===== src/rtl/brick_game_ctrl_pkg.sv =====
// Shared definitions for the brick game sequencer: FSM state codes,
// default sizing and the saturating score adder.
package brick_game_ctrl_pkg;

   typedef enum logic [2:0] {
      ST_SERVE = 3'd0,
      ST_PLAY  = 3'd1,
      ST_LOST  = 3'd2,
      ST_CLEAR = 3'd3,
      ST_OVER  = 3'd4
   } state_e;

   localparam int DEF_NUM_BRICKS = 10;
   localparam int DEF_LIVES      = 3;
   localparam int DEF_SCORE_W    = 8;
   localparam int DEF_PTS        = 1;

   // Adds b to a and clamps the result at max_v.
   function automatic logic [31:0] sat_add(input logic [31:0] a,
                                           input logic [31:0] b,
                                           input logic [31:0] max_v);
      logic [32:0] sum;
      sum = {1'b0, a} + {1'b0, b};
      if (sum > {1'b0, max_v}) begin
         return max_v;
      end
      return sum[31:0];
   endfunction

endpackage


===== src/rtl/brick_priority_arb.sv =====
// Find-first-set arbiter: the lowest-index requesting brick wins.
module brick_priority_arb #(
   parameter int  NB = 10,
   localparam int IW = $clog2(NB)
) (
   input  logic [NB-1:0] req_i,
   output logic          gnt_valid_o,
   output logic [IW-1:0] gnt_idx_o
);

   // Scan downwards so the last match seen is the lowest index.
   always_comb begin
      gnt_valid_o = 1'b0;
      gnt_idx_o   = '0;
      for (int i = NB - 1; i >= 0; i--) begin
         if (req_i[i]) begin
            gnt_valid_o = 1'b1;
            gnt_idx_o   = IW'(i);
         end
      end
   end

endmodule


===== src/rtl/brick_game_ctrl.sv =====
// Game-level sequencer: brick alive vector, one hit per frame, score,
// remaining balls and the serve/play/lost/clear/over state machine.
module brick_game_ctrl
   import brick_game_ctrl_pkg::*;
#(
   parameter int  NUM_BRICKS = DEF_NUM_BRICKS,
   parameter int  LIVES      = DEF_LIVES,
   parameter int  SCORE_W    = DEF_SCORE_W,
   parameter int  PTS        = DEF_PTS,
   localparam int IDX_W      = $clog2(NUM_BRICKS)
) (
   input  logic                  clk_i,
   input  logic                  rst_ni,
   input  logic                  frame_tick_i,
   input  logic                  start_i,
   input  logic [NUM_BRICKS-1:0] collide_i,
   input  logic                  ball_lost_i,
   output logic [NUM_BRICKS-1:0] alive_o,
   output logic                  hit_valid_o,
   output logic [IDX_W-1:0]      hit_idx_o,
   output logic                  ball_run_o,
   output logic                  ball_reset_o,
   output logic [SCORE_W-1:0]    score_o,
   output logic [2:0]            lives_o,
   output logic [2:0]            state_o,
   output logic                  level_clear_o,
   output logic                  game_over_o
);

   localparam logic [31:0] SCORE_MAX  = (32'd1 << SCORE_W) - 32'd1;
   localparam logic [2:0]  LIVES_INIT = 3'(LIVES);

   state_e                  state_q, state_d;
   logic                    start_q;
   logic                    frame_lock_q, frame_lock_d;
   logic [NUM_BRICKS-1:0]   alive_q, alive_d;
   logic [SCORE_W-1:0]      score_q, score_d;
   logic [2:0]              lives_q, lives_d;
   logic                    hit_valid_q, hit_valid_d;
   logic [IDX_W-1:0]        hit_idx_q, hit_idx_d;
   logic                    ball_reset_q, ball_reset_d;
   logic                    ball_run_q, ball_run_d;
   logic                    level_clear_q, level_clear_d;
   logic                    game_over_q, game_over_d;

   logic                    start_rise;
   logic                    gnt_valid;
   logic                    grant;
   logic [IDX_W-1:0]        gnt_idx;
   logic [NUM_BRICKS-1:0]   gnt_mask;

   assign start_rise = start_i & ~start_q;

   brick_priority_arb #(.NB(NUM_BRICKS)) u_arb (
      .req_i       (collide_i & alive_q),
      .gnt_valid_o (gnt_valid),
      .gnt_idx_o   (gnt_idx)
   );

   // A hit is granted only while playing and only once per frame.
   assign grant    = (state_q == ST_PLAY) & gnt_valid & ~frame_lock_q;
   assign gnt_mask = NUM_BRICKS'(1) << gnt_idx;

   always_ff @(posedge clk_i or negedge rst_ni) begin
      if (!rst_ni) begin
         state_q <= ST_SERVE;
      end else begin
         state_q <= state_d;
      end
   end

   always_comb begin
      state_d      = state_q;
      alive_d      = alive_q;
      score_d      = score_q;
      lives_d      = lives_q;
      hit_valid_d  = 1'b0;
      hit_idx_d    = hit_idx_q;
      ball_reset_d = 1'b0;
      frame_lock_d = frame_lock_q;
      if (grant) begin
         frame_lock_d = 1'b1;
      end else if (frame_tick_i) begin
         frame_lock_d = 1'b0;
      end
      unique case (state_q)
         ST_SERVE: begin
            if (start_rise) state_d = ST_PLAY;
         end
         ST_PLAY: begin
            if (grant) begin
               alive_d     = alive_q & ~gnt_mask;
               hit_valid_d = 1'b1;
               hit_idx_d   = gnt_idx;
               score_d     = SCORE_W'(sat_add(32'(score_q), 32'(PTS), SCORE_MAX));
            end
            // Clearing the field wins over a ball lost in the same cycle.
            if (grant && (alive_d == '0)) begin
               state_d = ST_CLEAR;
            end else if (ball_lost_i) begin
               state_d = ST_LOST;
               lives_d = (lives_q == 3'd0) ? 3'd0 : lives_q - 3'd1;
            end
         end
         ST_LOST: begin
            if (lives_q == 3'd0) begin
               state_d = ST_OVER;
            end else begin
               ball_reset_d = 1'b1;
               state_d      = ST_SERVE;
            end
         end
         ST_CLEAR: begin
            if (start_rise) begin
               alive_d      = '1;
               ball_reset_d = 1'b1;
               state_d      = ST_SERVE;
            end
         end
         ST_OVER: begin
            if (start_rise) begin
               score_d      = '0;
               lives_d      = LIVES_INIT;
               alive_d      = '1;
               ball_reset_d = 1'b1;
               state_d      = ST_SERVE;
            end
         end
         default: state_d = ST_SERVE;
      endcase
   end

   always_comb begin
      ball_run_d    = (state_d == ST_PLAY);
      level_clear_d = (state_d == ST_CLEAR);
      game_over_d   = (state_d == ST_OVER);
   end

   always_ff @(posedge clk_i or negedge rst_ni) begin
      if (!rst_ni) begin
         start_q       <= 1'b0;
         frame_lock_q  <= 1'b0;
         alive_q       <= '1;
         score_q       <= '0;
         lives_q       <= LIVES_INIT;
         hit_valid_q   <= 1'b0;
         hit_idx_q     <= '0;
         ball_reset_q  <= 1'b0;
         ball_run_q    <= 1'b0;
         level_clear_q <= 1'b0;
         game_over_q   <= 1'b0;
      end else begin
         start_q       <= start_i;
         frame_lock_q  <= frame_lock_d;
         alive_q       <= alive_d;
         score_q       <= score_d;
         lives_q       <= lives_d;
         hit_valid_q   <= hit_valid_d;
         hit_idx_q     <= hit_idx_d;
         ball_reset_q  <= ball_reset_d;
         ball_run_q    <= ball_run_d;
         level_clear_q <= level_clear_d;
         game_over_q   <= game_over_d;
      end
   end

   assign alive_o       = alive_q;
   assign hit_valid_o   = hit_valid_q;
   assign hit_idx_o     = hit_idx_q;
   assign ball_run_o    = ball_run_q;
   assign ball_reset_o  = ball_reset_q;
   assign score_o       = score_q;
   assign lives_o       = lives_q;
   assign state_o       = state_q;
   assign level_clear_o = level_clear_q;
   assign game_over_o   = game_over_q;

endmodule


===== config.mk =====
export PLATFORM = asap7
export DESIGN_NAME = brick_game_ctrl
export DESIGN_NICKNAME = d
export VERILOG_FILES = /design/src/rtl/brick_game_ctrl_pkg.sv /design/src/rtl/brick_priority_arb.sv /design/src/rtl/brick_game_ctrl.sv
export SDC_FILE = /design/constraint.sdc
export NUM_CORES = 1
export LEC_CHECK = 0
export BUFFER_PORTS_ARGS = -buffer_cell BUFx2_ASAP7_75t_R
export CORE_MARGIN = 1
export CORE_UTILIZATION = 50
export CORNER = TC
export DETAILED_ROUTE_END_ITERATION = 7
export GPL_ROUTABILITY_DRIVEN = 0
export GPL_TIMING_DRIVEN = 0
export PLACE_DENSITY_LB_ADDON = 0.05
export SLEW_MARGIN = 30
export SYNTH_ARGS = -nofsm -noshare
export SYNTH_HDL_FRONTEND = slang
export SYNTH_SLANG_ARGS = --single-unit

===== constraint.sdc =====
# times in ps, capacitances in fF
create_clock -name clk_i -period 385 [get_ports clk_i]
set_input_delay 96.25 -clock clk_i [delete_from_list [all_inputs] [get_ports clk_i]]
set_output_delay 96.25 -clock clk_i [all_outputs]
set_load 2 [all_outputs]

==> flow_summary_export.csv, run 1 <==
group,metric,value,unit
outcome,status,"finished clean",
yosys,yosysWarningCount,1,
die,die_area,92.8,µm²
yosys,avgSynthCellArea,0.138,µm²
power_and_ir_drop,pwr-share-clk,0.085,
die,die_x,9.63,µm
die,rows,27,
final_layout,num_antenna_cells,0,
timing,finalHoldViolCount,0,
clock_network,clkTransAtPathRegs,30,ps
setup_path,critPathKind,"reg2reg",
setup_path,critPathTopFamily,"compound AO/OA/AOI/OAI gates",
power_and_ir_drop,p_per_area,17000,mW/mm²
setup_path,crit_slowest_cell,"DFFASRHQNx1",
global_routing,grt_pass1_vias,2131,
yosys,ys_seq_area_frac,0.442,
yosys,yosysMostFrequentCell,"DFFASRHQNx1",
clock_network,cts.htree.levels,2,
setup_path,critPathMaxStageDelay,65,ps
yosys,ys_types,36,
drt,drt-initial-drc-count,42,
drt,vias,2357,
yosys,async_reset_ff_frac,1.00,
drt,viasPerCell,6.44,
global_routing,grt_pass1_wl,959,µm
setup_path,path_buf_inv,2,
global_routing,grt-ovfl-total,0,
timing,tightest_slew,172,ps
timing,setup_tns,0,ps
setup_path,cp.required,419,ps
yosys,syn_area,29.1,µm²
placement,dp.cells,345,
clock_network,clock_path_buffers,2,
drt,wl_m2,211,µm
final_layout,final_cells,366,
drt,wl_m4,75,µm
setup_path,crit_path_end_kind,"flop",
setup_path,cp_max_fo,5,
power_and_ir_drop,p_leak,27.1,nW
clock_network,insertion_delay,51,ps
die,core_area,55.1,µm²
setup_path,start_kind,"flop",
run,cap_violations,0,
timing,clock.fmax,2650,MHz
global_routing,grt_usage,0.0825,
setup_path,worstPathCellList,"INVx1 -> OA211x2 -> OA222x2 -> OAI21x1 -> AO21x2 -> AND5x1 -> AND5x2 -> OA21x2 -> BUFx6f -> AND2x4",
yosys,synth_top_cells_by_count,"DFFASRHQNx1, INVx1, AO21x1, NAND2x1",
drt,ant_nets,0,
global_routing,grt_max_degree,35,
timing,hold_slack,44.8,ps
yosys,yosysTopAreaCell,"DFFASRHQNx1",
drt,drtPass1Iterations,3,
drt,wl,596,µm
final_layout,nNetsFinal,328,
worst_hold_path,hp-class,"in2reg",
timing,worst_clock_skew,4.39,ps
power_and_ir_drop,peakVddDrop,3.17,mV
timing,fin_crit_sh,0.982,
power_and_ir_drop,power,0.638,mW
clock_network,cts_tree,"built",
timing,drv_slew,0,
placement,port_buffers,47,
die,io_pins,48,
clock_network,cts_sinks,34,
timing,layout_min_cycle_time,378,ps
setup_path,arrival,412,ps
yosys,synth.area.top_cells,"DFFASRHQNx1, AO21x1, NAND2x1",
final_layout,final_layout_size_suffix_gt1_frac,0.413,
clock_network,cts_root_buf,"BUFx2",
power_and_ir_drop,seq_power_share,0.308,
final_layout,flow.area_growth_from_synthesis,28.7,%
timing,slew_headroom,0.464,
power_and_ir_drop,swShare,0.421,
power_and_ir_drop,power.internal,0.369,mW
yosys,synth_top_cell_area_share,0.442,
yosys,synth_ff_type,"DFFASRHQNx1",
yosys,yosys_register_bits,34,
timing,setup_viol,0,
placement,dp_hpwl,455,µm
power_and_ir_drop,comb_power_share,0.607,
drt,m3_length,278,µm
drt,wl_per_cell,1.63,µm
clock_network,cts_made_buffers,5,
yosys,postSynthCellCount,211,
die,initial_core_util,0.529,
drt,drc,0,
clock_network,hold_buffers,0,
power_and_ir_drop,p_switching,0.269,mW
die,die_h,9.63,µm
==> per-stage QoR <==
stage          utilization  worst slack, ps  instance area [µm²]
6_report             0.681             7.12                 37.5
5_1_grt              0.681           -0.511                 37.5
4_1_cts              0.672            0.618                 37.1
3_5_place_dp         0.646            -36.3                 35.6
3_3_place_gp         0.646            -37.0                 35.6
2_1_floorplan            -            0.138                 30.6
==> power groups by stage <==
stage | logic (mW) | registers, mW | clock network (mW)
after detailed placement | 0.352 | 0.204 | 0
final | 0.387 | 0.197 | 0.0544
after floorplan | 0.275 | 0.199 | 0
after global placement | 0.350 | 0.204 | 0
after CTS | 0.377 | 0.196 | 0.0547
after global routing | 0.406 | 0.199 | 0.0573
==> worst reg2reg max path: stages (launching register included) <==
cell	delay [ps]
DFFASRHQNx1	65
INVx1	16
OA211x2	46
OA222x2	39
OAI21x1	21
AO21x2	27
AND5x1	44
AND5x2	41
OA21x2	28
BUFx6f	17
AND2x4	17
==> final timing paths <==
kind | cells past startpoint | endpoint | slack (ps) | from
setup / recovery | 10 | level_clear_o$_DFF_PN0_ | 7 | alive_o[9]$_DFFE_PN1P_
hold / removal | 1 | start_q$_DFF_PN0_ | 45 | start_i
setup reg to reg | 10 | level_clear_o$_DFF_PN0_ | 7 | alive_o[9]$_DFFE_PN1P_
hold reg to reg | 1 | frame_lock_q$_DFFE_PN0P_ | 56 | frame_lock_q$_DFFE_PN0P_
max in group asynchronous | 1 | alive_o[0]$_DFFE_PN1P_ | 232 | rst_ni
min in group asynchronous | 1 | ball_run_o$_DFF_PN0_ | 69 | rst_ni
==> cell usage in the layout (no fill, tap or decap), types with 2 or more instances in the layout <==
cell	count
OAI22x1	3
AO21x1	20
NAND2x1	17
BUFx2	56
OR3x1	7
NOR2x1	6
AO22x2	2
BUFx6f	2
OA222x2	2
AOI21x1	3
AND2x2	10
AND4x1	2
INVx1	28
INVx3	2
INVx2	8
AO22x1	3
OR2x2	5
BUFx3	14
AND3x1	8
OA211x2	9
AND2x4	2
AOI22x1	4
OAI21x1	9
TIEHIx1	34
DFFASRHQNx1	34
OA21x2	10
==> routing by layer <==
layer	GRT usage	part of all wire	vias up
M1	-	-	891
M2	0.199	0.35	1282
M3	0.149	0.47	155
M4	0.0290	0.13	29
M5	0.0289	0.050	0
M6	0	0	0
M7	0	0	-
==> sequential cells by signal, summed over array words and instances (netlist names), 2 cells and up <==
name and count:
alive_o 10, hit_idx_o 4, lives_o 3, score_o 8, state_o 2
==> logic make-up after synthesis <==
logic type,Yosys count,share of synthesized area
compound gates,70,0.272
simple gates,62,0.204
buf+inv,44,0.0810
flops,34,0.442
other cells,1,0.00150
==> final cells by class <==
type	instances	area (µm²)
tie	34	1.49
inverter	39	1.92
multi-input combinational	132	13.9
fill	317	17.6
timing repair buffer	62	4.80
buffer	5	0.437
sequential	34	12.9
clock buffer	6	0.539
tap	54	1.57
==> repair_timing <==
action / CTS / global route
endpoints found under the setup margin: 7 / 5
setup buffers: 10 / 5
pin swaps: 1 / 2
resized for setup: 0 / 1
gates cloned: 0 / 0
Note: power is estimated with default switching activity, not from simulation.
==> run 2, diff against run 1 <==
--- a/config.mk
+++ b/config.mk
@@ -6,6 +6,7 @@
 export NUM_CORES = 1
 export LEC_CHECK = 0
 export BUFFER_PORTS_ARGS = -buffer_cell BUFx2_ASAP7_75t_R
+export CORE_ASPECT_RATIO = 1.1
 export CORE_MARGIN = 1
 export CORE_UTILIZATION = 50
 export CORNER = TC
@@ -16,4 +17,6 @@
 export SLEW_MARGIN = 30
 export SYNTH_ARGS = -nofsm -noshare
 export SYNTH_HDL_FRONTEND = slang
+export SYNTH_HIERARCHICAL = 1
+export SYNTH_MINIMUM_KEEP_SIZE = 0
 export SYNTH_SLANG_ARGS = --single-unit
==> run 2 against run 1 <==
The run now ends with negative setup slack unresolved; critical endpoint is now lives_o[2]$_DFFE_PN0P_; via count rose by 8.2%; combinational power fell by 20%; largest cell class unchanged; first-iteration DRC count rose by 57%; clock-buffer cell count did not move; final cell count rose by 9.8%; sequential share of layout area fell by 2.6 points; synthesized cell count rose by 11%.
==> flow_summary_export.csv, run 2 <==
group,metric,value,unit
outcome,status,"finished, violations left",
outcome,violations,"negative setup slack",
yosys,yosysTopAreaCell,"DFFASRHQNx1",
setup_path,crit_path_end_kind,"flop",
power_and_ir_drop,p_per_area,13000,mW/mm²
setup_path,critPathKind,"reg2reg",
yosys,async_reset_ff_frac,1.00,
clock_network,cts.htree.levels,2,
drt,drc,0,
worst_hold_path,hp-class,"in2reg",
setup_path,cp_max_fo,4,
die,rows,30,
yosys,synth.area.top_cells,"DFFASRHQNx1, AO21x1, INVx1",
timing,setup_viol,7,
drt,drt-initial-drc-count,66,
timing,layout_min_cycle_time,427,ps
die,initial_core_util,0.509,
yosys,avgSynthCellArea,0.130,µm²
clock_network,clkTransAtPathRegs,34,ps
drt,wl,663,µm
placement,dp_hpwl,483,µm
die,io_pins,48,
die,die_x,9.45,µm
clock_network,cts_sinks,34,
placement,port_buffers,47,
clock_network,cts_root_buf,"BUFx2",
drt,viasPerCell,6.34,
final_layout,nNetsFinal,357,
yosys,ys_types,33,
clock_network,insertion_delay,53,ps
power_and_ir_drop,peakVddDrop,2.97,mV
timing,hold_slack,43.2,ps
die,core_area,59.9,µm²
timing,drv_slew,0,
timing,fin_crit_sh,1.11,
drt,wl_per_cell,1.65,µm
timing,grt_setup_unrepaired,"yes",
setup_path,critPathMaxStageDelay,68,ps
die,die_h,10.2,µm
global_routing,grt_pass1_vias,2321,
yosys,ys_seq_area_frac,0.423,
run,cap_violations,0,
final_layout,most-common-layout-cells,"BUFx2, INVx1, DFFASRHQNx1, TIEHIx1, AO21x1",
yosys,syn_area,30.5,µm²
power_and_ir_drop,p_leak,32.5,nW
yosys,yosysWarningCount,33,
drt,vias,2550,
setup_path,worstPathCellList,"INVx1 -> AND2x4 -> INVx2 -> OA211x2 -> OA211x2 -> AOI211x1 -> INVx1 -> NOR2x1 -> AO21x2 -> AND4x2 -> AO32x2 -> OA21x2",
final_layout,flow.area_growth_from_synthesis,33.3,%
timing,clock.fmax,2340,MHz
setup_path,crit_slowest_cell,"DFFASRHQNx1",
timing,tightest_slew,170,ps
final_layout,seq_area,12.9,µm²
yosys,synth_top_cells_by_count,"INVx1, DFFASRHQNx1, AO21x1, AND2x2, NOR2x1",
placement,dp_slack,-76.4,ps
drt,ant_nets,0,
timing,worst_clock_skew,4.82,ps
timing,setup_ws,-42.3,ps
final_layout,largest_reg_flops,10,
timing,slew_headroom,0.467,
die,die_area,96.2,µm²
global_routing,grt_usage,0.0847,
final_layout,fill_cells,355,
clock_network,cts_tree,"built",
final_layout,final_layout_size_suffix_gt1_frac,0.415,
setup_path,cp.required,421,ps
power_and_ir_drop,power,0.530,mW
global_routing,grt_pass1_wl,1.04,mm
setup_path,arrival,464,ps
yosys,yosysMostFrequentCell,"INVx1",
final_layout,num_antenna_cells,0,
final_layout,multiInputGateArea,15.7,µm²
drt,drtPass1Iterations,3,
global_routing,grt_max_degree,35,
clock_network,clock_path_buffers,2,
timing,finalHoldViolCount,0,
yosys,yosys_register_bits,34,
yosys,postSynthCellCount,234,
clock_network,cts_made_buffers,5,
final_layout,final_common_cell,"BUFx2",
yosys,synth_ff_type,"DFFASRHQNx1",
global_routing,grt-ovfl-total,0,
yosys,synth_top_cell_area_share,0.423,
setup_path,start_kind,"flop",
[run 2: kinds of logic after synthesis]
logic type | share of synthesized area
AO/OA/AOI/OAI | 0.242
other | 0.00143
flip-flops | 0.423
buffers and inverters | 0.0933
AND/OR/NAND/NOR | 0.241
[run 2: worst paths after layout]
kind	startpoint	cells after the start	slack (ps)	end
worst min-delay path	start_i	1	43	start_q$_DFF_PN0_
max in group asynchronous	rst_ni	1	238	lives_o[1]$_DFFE_PN1P_
worst max register to register	alive_o[7]$_DFFE_PN1P_	12	-42	lives_o[2]$_DFFE_PN0P_
min in group asynchronous	rst_ni	1	70	hit_idx_o[0]$_DFFE_PN0P_
worst max-delay path	alive_o[7]$_DFFE_PN1P_	12	-42	lives_o[2]$_DFFE_PN0P_
worst min register to register	score_o[7]$_DFFE_PN0P_	1	57	score_o[6]$_DFFE_PN0P_
[run 2: layout make-up]
cell class | count | share of cell area
multi-input combinational | 144 | 0.386
sequential | 34 | 0.317
timing repair buffer | 68 | 0.131
inverter | 50 | 0.0592
tap | 60 | 0.0430
tie | 34 | 0.0366
clock buffer | 6 | 0.0133
buffer | 5 | 0.0126
clock inverter | 1 | 0.00179
[run 2: timing repair]
action,in CTS,in global routing
cloned,0,0
resized for setup,3,4
pin swaps,15,16
setup endpoints to repair,8,7
hold buffers,0,0
setup buffers,15,6
hold endpoints to repair,0,0
[run 2: routing by layer]
layer | wire length, µm | vias to the layer above | GRT usage
M7 | 0 | - | 0
M2 | 237 | 1393 | 0.177
M3 | 341 | 151 | 0.180
M1 | - | 969 | -
M5 | 31 | 0 | 0.0286
M4 | 53 | 37 | 0.0263
M6 | 0 | 0 | 0
[run 2: metrics by stage]
stage          setup TNS [ps]   util  instance area, µm²  std cells
3_5_place_dp             -481  0.630                37.8        374
2_1_floorplan            -137      -                32.6        267
4_1_cts                  -219  0.665                39.9        396
5_1_grt                  -356  0.678                40.6        402
6_report                 -257  0.678                40.6        402
3_3_place_gp             -470  0.630                37.8        374
[run 2: worst max-delay path, delay by kind of cell (launching register included)]
family	cells	cell delay, ps
buffers and inverters	3	51
AOI/OAI and AO/OA	6	199
DFF	1	68
and+or+nand+nor	3	90
[run 2: where the power goes]
group	leakage [nW]	switching, mW	total, mW	internal (mW)
logic	26.1	0.163	0.311	0.148
registers	5.81	0.0256	0.160	0.135
clock network	0.657	0.0358	0.0588	0.0230
total	32.5	0.224	0.530	0.306
